<file path="src/rtl/method_test_runner.sv">
// method_test_runner: drives a DUT reset pulse, invokes each method channel over
// req/busy/return, checks returns against expected values, and reports a verdict.
//
// Ports:
//   clk, reset    : clock and asynchronous active-high reset
//   start         : one-cycle pulse, begins a run when not running
//   dut_reset     : reset to the DUT(s), held for RESET_CYCLES at run start
//   test_req      : per-channel one-cycle method request
//   test_busy     : per-channel busy from the DUT
//   test_return   : packed returns, channel i at [i*RET_W +: RET_W]
//   expected      : packed expected values, sampled when a channel completes
//   running, done : run in progress / run finished (held until next start)
//   pass          : valid with done, no failures and no timeouts
//   fail_mask     : channels whose return differed from expected
//   timeout_mask  : channels that never completed within TIMEOUT
//   cycle_count   : cycles from start accept to done, saturating
module method_test_runner #(
   parameter int NUM_CH        = 4,
   parameter int RET_W         = 32,
   parameter int RESET_CYCLES  = 6,
   parameter int SETTLE_CYCLES = 4,
   parameter int BUSY_GRACE    = 2,
   parameter int TIMEOUT       = 100000,
   parameter int PARALLEL      = 0
) (
   input  logic                    clk,
   input  logic                    reset,
   input  logic                    start,
   output logic                    dut_reset,
   output logic [NUM_CH-1:0]       test_req,
   input  logic [NUM_CH-1:0]       test_busy,
   input  logic [NUM_CH*RET_W-1:0] test_return,
   input  logic [NUM_CH*RET_W-1:0] expected,
   output logic                    running,
   output logic                    done,
   output logic                    pass,
   output logic [NUM_CH-1:0]       fail_mask,
   output logic [NUM_CH-1:0]       timeout_mask,
   output logic [31:0]             cycle_count
);

   localparam int CH_W   = (NUM_CH > 1) ? $clog2(NUM_CH) : 1;
   localparam int TO_W   = $clog2(TIMEOUT + 1);
   localparam int GR_W   = $clog2(BUSY_GRACE + 2);
   localparam int PH_MAX = (RESET_CYCLES > SETTLE_CYCLES) ?
                           RESET_CYCLES : SETTLE_CYCLES;
   localparam int PH_W   = $clog2(PH_MAX + 1);

   typedef enum logic [2:0] {
      S_IDLE,
      S_DRESET,
      S_SETTLE,
      S_ISSUE,
      S_WAIT,
      S_FINISH
   } state_t;

   state_t            r_state;
   logic [PH_W-1:0]   r_ph;
   logic [CH_W-1:0]   r_ch;
   logic [GR_W-1:0]   r_grace;
   logic [TO_W-1:0]   r_tcnt;
   logic [NUM_CH-1:0] r_cdone;
   logic              r_dut_reset;
   logic [NUM_CH-1:0] r_req;
   logic              r_running;
   logic              r_done;
   logic              r_pass;
   logic [NUM_CH-1:0] r_fail;
   logic [NUM_CH-1:0] r_to;
   logic [31:0]       r_cyc;

   logic [NUM_CH-1:0] w_act;
   logic [NUM_CH-1:0] w_mis;
   logic [NUM_CH-1:0] w_fin;
   logic              w_post;
   logic              w_tout;
   logic              w_all;
   logic              w_last;
   logic [CH_W-1:0]   w_ch_nx;

   always_comb begin
      w_mis = '0;
      for (int i = 0; i < NUM_CH; i++) begin
         w_mis[i] = test_return[i*RET_W +: RET_W] !=
                    expected[i*RET_W +: RET_W];
      end
   end

   // Channels taking part in the current wait: one in sequential mode,
   // all of them in parallel mode.
   assign w_act   = (PARALLEL != 0) ? '1 : (NUM_CH'(1) << r_ch);
   assign w_post  = (r_grace == GR_W'(BUSY_GRACE));
   // A channel completes on its first non-busy cycle after the grace window.
   assign w_fin   = (w_post ? w_act : '0) & ~r_cdone & ~test_busy;
   // Timeout counts only post-grace cycles; it fires on the TIMEOUT-th one.
   assign w_tout  = w_post && (r_tcnt == TO_W'(TIMEOUT - 1));
   assign w_all   = &(r_cdone | w_fin | ~w_act);
   assign w_last  = (PARALLEL != 0) || (r_ch == CH_W'(NUM_CH - 1));
   assign w_ch_nx = r_ch + CH_W'(1);

   always_ff @(posedge clk or posedge reset) begin
      if (reset) begin
         r_state     <= S_IDLE;
         r_ph        <= '0;
         r_ch        <= '0;
         r_grace     <= '0;
         r_tcnt      <= '0;
         r_cdone     <= '0;
         r_dut_reset <= 1'b1;
         r_req       <= '0;
         r_running   <= 1'b0;
         r_done      <= 1'b0;
         r_pass      <= 1'b0;
         r_fail      <= '0;
         r_to        <= '0;
         r_cyc       <= '0;
      end else begin
         if (r_running && (r_cyc != 32'hFFFF_FFFF)) begin
            r_cyc <= r_cyc + 32'd1;
         end
         unique case (r_state)
            S_IDLE: begin
               r_dut_reset <= 1'b0;
               if (start) begin
                  r_state     <= S_DRESET;
                  r_dut_reset <= 1'b1;
                  r_fail      <= '0;
                  r_to        <= '0;
                  r_pass      <= 1'b0;
                  r_done      <= 1'b0;
                  r_cyc       <= '0;
                  r_running   <= 1'b1;
                  r_ph        <= '0;
                  r_ch        <= '0;
               end
            end
            S_DRESET: begin
               if (r_ph == PH_W'(RESET_CYCLES - 1)) begin
                  r_state     <= S_SETTLE;
                  r_dut_reset <= 1'b0;
                  r_ph        <= '0;
               end else begin
                  r_ph <= r_ph + PH_W'(1);
               end
            end
            S_SETTLE: begin
               if (r_ph == PH_W'(SETTLE_CYCLES - 1)) begin
                  r_state <= S_ISSUE;
                  r_req   <= w_act;
                  r_ph    <= '0;
               end else begin
                  r_ph <= r_ph + PH_W'(1);
               end
            end
            S_ISSUE: begin
               r_req   <= '0;
               r_state <= S_WAIT;
               r_grace <= '0;
               r_tcnt  <= '0;
               r_cdone <= '0;
            end
            S_WAIT: begin
               if (!w_post) begin
                  r_grace <= r_grace + GR_W'(1);
               end else begin
                  r_tcnt <= r_tcnt + TO_W'(1);
               end
               r_fail  <= r_fail | (w_fin & w_mis);
               r_cdone <= r_cdone | w_fin;
               if (w_all || w_tout) begin
                  // Completion in the timeout cycle wins over the timeout.
                  if (w_tout) begin
                     r_to <= r_to | (w_act & ~r_cdone & ~w_fin);
                  end
                  if (w_last) begin
                     r_state <= S_FINISH;
                  end else begin
                     r_ch    <= w_ch_nx;
                     r_req   <= NUM_CH'(1) << w_ch_nx;
                     r_state <= S_ISSUE;
                  end
               end
            end
            S_FINISH: begin
               r_pass    <= ~|r_fail & ~|r_to;
               r_done    <= 1'b1;
               r_running <= 1'b0;
               r_state   <= S_IDLE;
            end
            default: begin
               r_state <= S_IDLE;
            end
         endcase
      end
   end

   assign dut_reset    = r_dut_reset;
   assign test_req     = r_req;
   assign running      = r_running;
   assign done         = r_done;
   assign pass         = r_pass;
   assign fail_mask    = r_fail;
   assign timeout_mask = r_to;
   assign cycle_count  = r_cyc;

endmodule

</file>
<file path="config.mk">
export PLATFORM = asap7
export DESIGN_NAME = method_test_runner
export DESIGN_NICKNAME = d
export VERILOG_FILES = /design/src/rtl/method_test_runner.sv
export SDC_FILE = /design/constraint.sdc
export NUM_CORES = 1
export LEC_CHECK = 0
export BUFFER_PORTS_ARGS = -buffer_cell BUFx2_ASAP7_75t_R
export CELL_PAD_IN_SITES_DETAIL_PLACEMENT = 0
export CELL_PAD_IN_SITES_GLOBAL_PLACEMENT = 1
export CORE_MARGIN = 1
export CORE_UTILIZATION = 38
export CORNER = BC
export DETAILED_ROUTE_END_ITERATION = 10
export PLACE_DENSITY_LB_ADDON = 0.1
export SYNTH_ARGS = -nofsm -noshare
export SYNTH_HDL_FRONTEND = slang
export SYNTH_SLANG_ARGS = --single-unit
</file>
<file path="constraint.sdc">
# times in ps, capacitances in fF
create_clock -name clk -period 270 [get_ports clk]
set_input_delay 27 -clock clk [delete_from_list [all_inputs] [get_ports clk]]
set_output_delay 27 -clock clk [all_outputs]
set_load 5 [all_outputs]
</file>
==> impl_results.md, run 1 <==
- IR Drop Worst-Case VDD: 6980 uV
- Die H: 17.2 um
- Fin. max-slew vios: 0
- TritonCTS Buffers: 9
- Sequential share of the synthesized area: 34.3%
- Synth Register Bits: 79
- Number of diodes: 0
- RSZ-0062 raised after global routing: false
- Cells on worst reg2reg path: 6
- Worst hold endpoint: timeout_mask[0]
- Layout area overhead: 37.4%
- DRC: 0
- IO buf count: 310
- Reg-to-reg endpoint: cycle_count[0]
- Final Hold Viols: 0
- Via-per-instance ratio: 6.47
- GR Util M2: 17.9%
- Final period utilization: 92.5%
- Final HPWL DP: 2.01 mm
- Worst EP arrival: 284 ps
- Power Density: 13700 mW/mm^2
- # rows: 55
- R2R Setup Slk: 20 ps
- Ys async rst share: 100%
- Worst EP required: 304 ps
- Worst-Margin Slew: 116 ps
- MaxCap Viol Count: 0
- Ys Warns: 1
- H-tree lvl count: 3
- Synth Flop Type: DFFASRHQNx1
- Post-DR wirelength/cell: 2.00 um
- Core box area: 225 um^2
- M4 global-route usage: 6.03%
- Routed Antenna Nets: 0
- Drt total wl: 2.29 mm
- Placer Congestion: 0.593
- Worst setup SP type: flop
- Setup crit end kind: flop
- Die width: 17.2 um
- Setup TNS: 0 ps
- Nets: 1290
- Status: finished, final reports clean
- Clock Skews: 3.01 ps
- Worst hold path type: in -> reg
- Count of cell types in the netlist: 36
- Setup CP Type: reg -> reg
- Tmin final: 250 ps
- DRT Pass-1 Iters: 3
- Initial core utilization: 38.9%
- Clk Latency, worst-skew pair: 48 ps
- Ports: 311
- CTS tree: done
- Fin worst setup slack: 20.1 ps
- Leakage power: 70.1 nW
- Clock input transition at the sequential cells of the worst setup and hold paths: 18 ps
- Top cells by area, synth: DFFASRHQNx1 34%, XOR2x2 23%, OR4x1 5.4%
- Synthesized cell area: 87.3 um^2
- Gate Count Post-Synth: 614
- Die area: 294 um^2
- First-pass GRT wire length: 3.57 mm
- GRT Overall Usage: 9.41%
- Final Core Density: 53.4%
- Cell with the most instances after synthesis: XOR2x2
- Hold Crit Depth: 3
- Worst-case clock buffer depth: 2
- Fmax: 4.00 GHz
- Pin count of the biggest net entering global routing: 33
- M3 Use GR: 16.8%
- Grt peak-use layer: M2
- Yosys top cell area share: 34.3%
- DP Worst Slack: 23.0 ps
- Post-CTS sizing: 0
- Congestion Overflow GR: 0
- Syn avg cell area: 0.142 um^2
- Hold Crit Start: test_busy[0]
- Vias in the first global route: 7419
- Yosys top cell by area: DFFASRHQNx1
- Via count: 7381
- 1st-iter DRT viols: 71
- Slew headroom: 63.7%
- Share of layout cells above drive strength 1: 52.4%
- Count of final setup violators: 0
- Worst reg2reg path startpoint: cycle_count[18]
- Root buf cell: BUFx4
- Clk sinks: 79
- Synth cell count leaders: 126 x XOR2x2, 80 x INVx1, 79 x DFFASRHQNx1
- Crit-path max FO: 9
==> placed cells by master, fill, tap and decap left out, drive strengths merged, types with 3 or more instances in the layout <==
| cell type | synthesis | layout |
|---|---|---|
| AND2 | 15 | 15 |
| AND3 | 40 | 40 |
| AND4 | 7 | 7 |
| AND5 | 3 | 3 |
| AO21 | 18 | 18 |
| AO22 | 8 | 8 |
| AO32 | 7 | 7 |
| AOI21 | 9 | 9 |
| BUF | 20 | 358 |
| DFFASRHQN | 79 | 79 |
| INV | 80 | 81 |
| NAND2 | 25 | 25 |
| NOR2 | 7 | 7 |
| NOR3 | 3 | 3 |
| OA21 | 7 | 7 |
| OA211 | 6 | 6 |
| OAI21 | 24 | 24 |
| OAI22 | 4 | 4 |
| OR2 | 10 | 10 |
| OR3 | 28 | 28 |
| OR4 | 48 | 48 |
| OR5 | 27 | 27 |
| TIEHI | 1 | 79 |
| XNOR2 | 6 | 6 |
| XOR2 | 126 | 126 |
==> metal layers <==
metal | share of wire, % | vias up | wire length, um
M3 | 43 | 554 | 982
M2 | 33 | 3685 | 746
M6 | 0 | 0 | 0
M4 | 13 | 253 | 298
M1 | - | 2887 | -
M7 | 0 | - | 0
M5 | 11 | 2 | 259
==> registers in the layout, summed over array words and instances, names as in the netlist <==
name,count
cycle_count,32
r_tcnt,17
fail_mask,4
r_cdone,4
test_req,4
timeout_mask,4
r_ph,3
r_state,3
r_ch,2
r_grace,2
done,1
dut_reset,1
pass,1
running,1
==> repair_timing <==
action	4_1_cts	5_1_grt
hold buffers	4	0
setup buffers	0	0
hold endpoints to repair	8	0
==> cell families (layout without fill, tap and decap cells) <==
| group | count (synthesis) | after routing | synth area share [%] |
|---|---|---|---|
| DFF | 79 | 79 | 34.3 |
| buffers and inverters | 100 | 439 | 5.81 |
| and+or+nand+nor | 213 | 213 | 23.9 |
| AOI/OAI and AO/OA | 89 | 89 | 11.7 |
| other | 1 | 79 | 0.0501 |
| xor gates and xnor gates | 132 | 132 | 24.3 |
==> how the worst max path moves through the flow <==
stage | slack, ps | cells after the start | to | start
3_3_place_gp | 25 | 6 | cycle_count[0] | cycle_count[18]
6_report | 20 | 6 | cycle_count[0] | cycle_count[18]
2_1_floorplan | 27 | 7 | cycle_count[25] | cycle_count[2]
5_1_grt | 14 | 6 | cycle_count[0] | cycle_count[18]
3_5_place_dp | 23 | 6 | cycle_count[0] | cycle_count[18]
4_1_cts | 21 | 6 | cycle_count[0] | cycle_count[18]
==> where the power goes <==
group / total (mW) / switching [mW] / internal [mW] / leakage, nW
clock network: 0.329 / 0.148 / 0.181 / 1.66
registers: 0.444 / 0.0636 / 0.381 / 8.12
logic: 0.871 / 0.431 / 0.440 / 60.3
==> worst max-delay path, cell delays in order (launching register included) <==
cell         delay, ps
DFFASRHQNx1         50
OR4x1               34
OR5x1               54
NOR3x2              25
OR2x2               33
XNOR2x2             26
AND2x2              14
==> metrics by stage <==
stage / area (um^2) / cells / total power [mW] / hold WS (ps)
after floorplan: 90.7 / 692 / 1.11 / 35.2
after global placement: 118 / 1122 / 1.33 / 38.5
after detailed placement: 118 / 1122 / 1.33 / 38.7
after CTS: 120 / 1141 / 1.66 / 8.62
after global routing: 120 / 1141 / 1.71 / 7.68
final: 120 / 1141 / 1.64 / 9.92
==> layout make-up <==
cell class,count,area [um^2]
fillers,1296,105
multi-input cells,434,52.2
flip-flops and latches,79,29.9
repair buffers,344,25.6
inverters,80,3.51
tie cells,79,3.46
well taps,110,3.21
clock buffers,14,1.91
clock inverters,1,0.0875
Note: power is estimated with default switching activity, not from simulation.
==> run 2: changes to the inputs <==
- ABC_AREA: default -> 1
- CORE_UTILIZATION: 38 -> 39
- CTS_CLUSTER_DIAMETER: default -> 5
- SLEW_MARGIN: default -> 40
==> impl_results.md, run 2 <==
- Comb power frac: 58.7% (+5.7 points)
- Post-DR wirelength/cell: 1.88 um (-6.4%)
- Root buf cell: BUFx4
- CTS Hold Bufs: 3 (-1)
- Most common cell after layout, fill and taps aside: BUFx2
- # rows: 61 (+11%)
- Post-route cell area: 141 um^2 (+17%)
- Synthesized cell area: 109 um^2 (+25%)
- Worst EP required: 305 ps (about the same)
- Power Density: 13200 mW/mm^2 (-3.7%)
- Via count: 8272 (+12%)
- Sequential share of the synthesized area: 27.4% (-6.9 points)
- Top cells by area, synth: DFFASRHQNx1 27%, XOR2x2 19%, NOR2x1 15%
- Reg-to-reg endpoint: r_tcnt[5]
- DRT Pass-1 Iters: 4 (+1)
- Crit-path cells: INVx1 -> AND3x1 -> NOR2x2 -> NOR2x1 -> AO21x1 -> AND3x1
- Share of layout cells above drive strength 1: 40.2% (-12 points)
- Cells on worst reg2reg path: 6 (unchanged)
- GRT Overall Usage: 9.26% (-0.16 points)
- Setup CP Type: reg -> reg
- Postcts setup bufs: 0 (unchanged)
- Fin. max-slew vios: 0 (unchanged)
- Clock input transition at the sequential cells of the worst setup and hold paths: 18 ps (about the same)
- Yosys top cell by area: DFFASRHQNx1
- Drt total wl: 2.63 mm (+15%)
- Post-CTS sizing: 0 (unchanged)
- Setup crit end kind: flop
- Crit path buf inv count: 1 (+1)
- Worst-case clock buffer depth: 2 (unchanged)
- Gate Count Post-Synth: 874 (+42%)
- Cell with the most instances after synthesis: NOR2x1
- Core box area: 275 um^2 (+22%)
- Worst hold path type: in -> async
- Tmin final: 242 ps (-7.94 ps)
- Clk Latency, worst-skew pair: 49 ps (about the same)
- Worst setup SP type: flop
- Sw power: 872 uW (+36%)
- Yosys top cell area share: 27.4% (-6.9 points)
- IO buf count: 310 (unchanged)
- Final HPWL DP: 2.35 mm (+17%)
- H-tree lvl count: 3 (unchanged)
- Via-per-instance ratio: 5.91 (-8.7%)
- Ys Warns: 1 (unchanged)
- Initial core utilization: 39.8% (+0.90 points)
- Switch share: 46.9% (+7.8 points)
- Count of cell types in the netlist: 29 (-19%)
- Power Internal: 988 uW (-1.4%)
- Worst reg2reg path startpoint: r_state[0]
- Synth cell count leaders: 189 x NOR2x1, 150 x NAND2x1, 130 x XOR2x2
- Final Hold Viols: 0 (unchanged)
- Syn avg cell area: 0.125 um^2 (-12%)
- Status: finished, final reports clean
- Most frequent cells in the layout: 313 x BUFx2, 189 x NOR2x1, 150 x NAND2x1
- Nets: 1537 (+19%)
- Leakage power: 80.2 nW (+14%)
- Clock Skews: 4.06 ps (+1.05 ps)
- Die width: 18.7 um (+9.2%)
- Layout area overhead: 28.9%
- Ys async rst share: 100% (unchanged)
- Die H: 18.7 um (+9.2%)
- Sequential power share: 24.5% (-2.5 points)
- Worst EP arrival: 277 ps (-8 ps)
- IR Drop Worst-Case VDD: 9750 uV (+40%)
- Fill cells: 1576 (+22%)
- Crit-path slowest cell: DFFASRHQNx1
- Most used cell, CP: AND3x1
- Final hold slack: 4.83 ps (-5.09 ps)
- Fmax: 4.13 GHz (+3.3%)
- Crit-path max FO: 8 (-1)
- Vias in the first global route: 8299 (+12%)
- Final Core Density: 51.3% (-2.2 points)
- Slew headroom: 68.8% (+5.1 points)
- Placer Congestion: 0.591 (-0.34%)
- MaxCap Viol Count: 0 (unchanged)
- RSZ-0062 raised after global routing: false
- Cell count along the critical path: 6 (unchanged)
- Clk sinks: 79 (unchanged)
- Number of diodes: 0 (unchanged)
- DRC: 0 (unchanged)
- Count of final setup violators: 0 (unchanged)
- Die area: 351 um^2 (+19%)
- TritonCTS Buffers: 9 (unchanged)
- Post-DP Area: 139 um^2 (+18%)
- Worst path max stage delay: 58 ps (+5 ps)
- Pin count of the biggest net entering global routing: 36 (+9.1%)
- Top cell family by delay on the critical path: simple AND/OR/NAND/NOR gates
- First-pass GRT wire length: 4.07 mm (+14%)
- Part of the power in the clock network: 16.8% (-3.2 points)
- R2R Setup Slk: 28 ps (+8 ps)
- Final period utilization: 89.6% (-2.9 points)
- Ports: 311 (unchanged)
- 1st-iter DRT viols: 103 (+45%)
- CTS tree: done
- Reg area: 29.9 um^2 (unchanged)
- Setup TNS: 0 ps (unchanged)
- Synth Register Bits: 79 (unchanged)
- Area of the multi-input gates: 73.3 um^2 (+40%)
- Congestion Overflow GR: 0 (unchanged)
- Synth Flop Type: DFFASRHQNx1
- Worst-Margin Slew: 100 ps (-16.3 ps)
- Max reg flops: 32 (unchanged)
- Routed Antenna Nets: 0 (unchanged)
==> run 2: cell count changes after synthesis, moves of 23 or more <==
cell / delta
OR3x1: -23
OR4x1: -43
INVx1: +30
NOR2x1: +182
NAND2x1: +125
OR5x1: -27
AOI21x1: +23
==> run 2: layer usage <==
metal	global-route usage [%]	routed length [um]	vias to the layer above	part of all wire, %
M7	0	0	-	0
M3	16.4	1090	522	42
M4	7.00	423	156	16
M6	0	0	0	0
M1	-	-	3424	-
M5	4.00	185	2	7.0
M2	18.8	923	4168	35
==> run 2: worst max-delay path by stage <==
stage               startpoint         endpoint  slack [ps]
2_1_floorplan            reset        dut_reset          35
3_3_place_gp   cycle_count[13]  cycle_count[22]          35
3_5_place_dp        r_state[0]        r_tcnt[5]          32
4_1_cts             r_state[0]        r_tcnt[5]          29
5_1_grt             r_state[0]        r_tcnt[5]          17
6_report            r_state[0]        r_tcnt[5]          28
==> run 2: cell families (layout without fill, tap and decap cells) <==
| family | count (synthesis) | after routing | synth area share, % |
|---|---|---|---|
| and+or+nand+nor | 406 | 406 | 34.3 |
| AOI/OAI and AO/OA | 134 | 134 | 13.7 |
| xor gates and xnor gates | 130 | 130 | 19.1 |
| buffers and inverters | 124 | 450 | 5.51 |
| DFF | 79 | 79 | 27.4 |
| other | 1 | 79 | 0.0400 |
==> run 2: layout make-up <==
type                            instances  share of cell area, %
Sequential cell                        79                   21.3
Inverter                              114                   3.61
Tap cell                              122                   2.53
Clock inverter                          2                  0.103
Tie cell                               79                   2.45
Clock buffer                           13                   1.19
Multi-Input combinational cell        670                   52.0
Timing Repair Buffer                  321                   16.8
==> run 2: per-stage QoR <==
stage / power [mW] / setup slack, ps / std cells
4_1_cts: 1.88 / 28.9 / 1400
2_1_floorplan: 1.35 / 35.4 / 952
5_1_grt: 1.94 / 17.2 / 1400
3_5_place_dp: 1.57 / 31.8 / 1382
6_report: 1.86 / 28.1 / 1400
3_3_place_gp: 1.56 / 34.7 / 1382
==> run 2: worst reg2reg max path, stage by stage, from the launching register on <==
cell and delay (ps):
DFFASRHQNx1 58, INVx1 26, AND3x1 48, NOR2x2 35, NOR2x1 30, AO21x1 17, AND3x1 17
==> run 2: power groups by stage <==
stage / logic (mW) / clock network (mW) / registers [mW]
after floorplan: 0.891 / 0 / 0.458
final: 1.09 / 0.312 / 0.456
after global routing: 1.15 / 0.332 / 0.460
after CTS: 1.10 / 0.318 / 0.456
after detailed placement: 1.10 / 0 / 0.465
after global placement: 1.10 / 0 / 0.464
==> run 3: changes to the inputs <==
- CORE_UTILIZATION: 39 -> 35
- CTS_CLUSTER_DIAMETER: 5 -> 15
==> impl_results.md, run 3 (synthesized netlist as in run 2, its figures left out) <==
- First-pass GRT wire length: 4.14 mm (+1.7%)
- Most frequent cells in the layout: 316 x BUFx2, 189 x NOR2x1, 150 x NAND2x1
- Final hold slack: 7.09 ps (+2.27 ps)
- DP Worst Slack: 35.4 ps (+3.67 ps)
- Count of final setup violators: 0 (unchanged)
- Reg-to-reg endpoint: cycle_count[10]
- Final HPWL DP: 2.39 mm (+1.7%)
- Status: finished, final reports clean
- M4 wire len: 393 um (-7.1%)
- # rows: 65 (+6.6%)
- Share of layout cells above drive strength 1: 40.4% (+0.19 points)
- Switch share: 48.8% (+1.9 points)
- Setup CP Type: reg -> reg
- Worst EP required: 306 ps (about the same)
- Worst path max stage delay: 57 ps (-2 ps)
- Via-per-instance ratio: 5.95 (+0.67%)
- Setup crit end kind: flop
- Clk Latency, worst-skew pair: 50 ps (about the same)
- Post-DR wirelength/cell: 1.91 um (+1.9%)
- Reg area: 29.9 um^2 (unchanged)
- Worst EP arrival: 274 ps (-2 ps)
- Final period utilization: 88.5% (-1.2 points)
- Placed insts: 1392 (+0.72%)
- Crit path buf inv count: 1 (unchanged)
- DRC: 0 (unchanged)
- Via count: 8399 (+1.5%)
- Setup TNS: 0 ps (unchanged)
- TritonCTS Buffers: 9 (unchanged)
- Initial core utilization: 35.4% (-4.4 points)
- Max reg flops: 32 (unchanged)
- H-tree lvl count: 3 (unchanged)
- Fin. max-slew vios: 0 (unchanged)
- Core box area: 309 um^2 (+12%)
- Worst reg2reg path startpoint: cycle_count[0]
- Drt total wl: 2.70 mm (+2.7%)
- IR Drop Worst-Case VDD: 5120 uV (-47%)
- Final Hold Viols: 0 (unchanged)
- Clock input transition at the sequential cells of the worst setup and hold paths: 20 ps (+2 ps)
- Fill cells: 1764 (+12%)
- Fin cells: 1412 (+0.86%)
- Root buf cell: BUFx4
- Cells on worst reg2reg path: 9 (+3)
- Power Density: 12900 mW/mm^2 (-1.9%)
- Clk sinks: 79 (unchanged)
- Top cell family by delay on the critical path: simple AND/OR/NAND/NOR gates
- Fin worst setup slack: 31.2 ps (+3.11 ps)
- Design Power: 1.82 mW (-1.9%)
- R2R Setup Slk: 31 ps (+3 ps)
- CTS tree: done
- Sw power: 890 uW (+2.0%)
- GRT Overall Usage: 8.60% (-0.66 points)
- Crit-path slowest cell: DFFASRHQNx1
- Post-DP Area: 139 um^2 (+0.25%)
- 1st-iter DRT viols: 75 (-27%)
- Tmin final: 239 ps (-3.11 ps)
- Die area: 387 um^2 (+10%)
- Most common cell after layout, fill and taps aside: BUFx2
- Vias in the first global route: 8201 (-1.2%)
- Leakage power: 80.0 nW (-0.28%)
- Sequential power share: 25.0% (+0.5 points)
- Ports: 311 (unchanged)
- Final Core Density: 45.6% (-5.6 points)
- Power Internal: 935 uW (-5.4%)
- Placer Congestion: 0.584 (-1.2%)
- Congestion Overflow GR: 0 (unchanged)
- Wire length on M2: 1.03 mm (+12%)
- Die H: 19.7 um (+5.0%)
- DRT Pass-1 Iters: 4 (unchanged)
- IO buf count: 310 (unchanged)
- Nets: 1540 (+0.20%)
- Comb power frac: 60.5% (+1.8 points)
- Clock Skews: 4.16 ps (+0.0988 ps)
- Worst hold path type: in -> reg
- Hold Crit Depth: 4
- Worst hold endpoint: r_cdone[1]
- Slew headroom: 62.8% (-5.9 points)
- Area of the multi-input gates: 73.3 um^2 (unchanged)
- Layout area overhead: 28.9% (about the same)
- Crit-path cells: NOR2x2 -> NAND2x2 -> NOR2x2 -> NAND2x1 -> OAI21x1 -> BUFx3 -> NOR2x1 -> NAND2x1 -> AOI21x1
- WL M3: 1.09 mm (-0.37%)
- Worst-Margin Slew: 119 ps (+18.9 ps)
- RSZ-0062 raised after global routing: false
- MaxCap Viol Count: 0 (unchanged)
- Part of the power in the clock network: 14.5% (-2.3 points)
- Uppermost layer routed: M5
- Pin count of the biggest net entering global routing: 59 (+64%)
- Crit-path max FO: 12 (+4)
- Fmax: 4.19 GHz (+1.3%)
- Worst setup SP type: flop
- Worst-case clock buffer depth: 2 (unchanged)
- Number of diodes: 0 (unchanged)
- Die width: 19.7 um (+5.0%)
- Post-route cell area: 141 um^2 (about the same)
- Hold Crit Start: test_busy[1]
- Routed Antenna Nets: 0 (unchanged)
-- run 3: cell count changes in the layout (fill, tap and decap cells not counted) --
cell	previous run	this run
BUFx2	313	316
BUFx3	5	8
INVx4	0	3
BUFx8	3	0
BUFx6f	3	2
BUFx12	1	0
-- run 3: how the worst max path moves through the flow --
stage | startpoint | end | depth (start not counted)
2_1_floorplan | reset | dut_reset | 1
3_3_place_gp | cycle_count[0] | cycle_count[10] | 9
3_5_place_dp | cycle_count[0] | cycle_count[10] | 9
4_1_cts | cycle_count[0] | cycle_count[10] | 9
5_1_grt | cycle_count[0] | cycle_count[10] | 9
6_report | cycle_count[0] | cycle_count[10] | 9
-- run 3: layout make-up --
cell class              instances  area share [%]
clock buffers                  11           0.755
clock inverters                 5           0.290
inverters                     114            3.61
multi-input cells             670            52.0
flip-flops and latches         79            21.2
well taps                     130            2.69
tie cells                      79            2.45
repair buffers                324            16.9
-- run 3: power groups by stage --
stage	registers [mW]	clock network, mW	logic, mW
after detailed placement	0.466	0	1.11
after global placement	0.466	0	1.11
after floorplan	0.458	0	0.891
after global routing	0.462	0.286	1.16
final	0.456	0.265	1.10
after CTS	0.457	0.273	1.12
-- run 3: worst register-to-register path, stage delays in order (launching register included) --
cell and delay [ps]:
DFFASRHQNx1 57, NOR2x2 21, NAND2x2 19, NOR2x2 18, NAND2x1 15, OAI21x1 22, BUFx3 34, NOR2x1 21
NAND2x1 10, AOI21x1 9
-- run 3: routing by layer --
layer	global-route usage, %	vias to the layer above
M7	0	-
M2	18.4	4302
M4	5.81	152
M5	3.76	0
M1	-	3431
M6	0	0
M3	14.8	514
-- run 3: repair_timing --
action	4_1_cts	5_1_grt
setup endpoints to repair	0	0
endpoints found under the hold margin	22	1
setup buffers	0	0
hold buffers	3	1
gates resized for setup	0	0
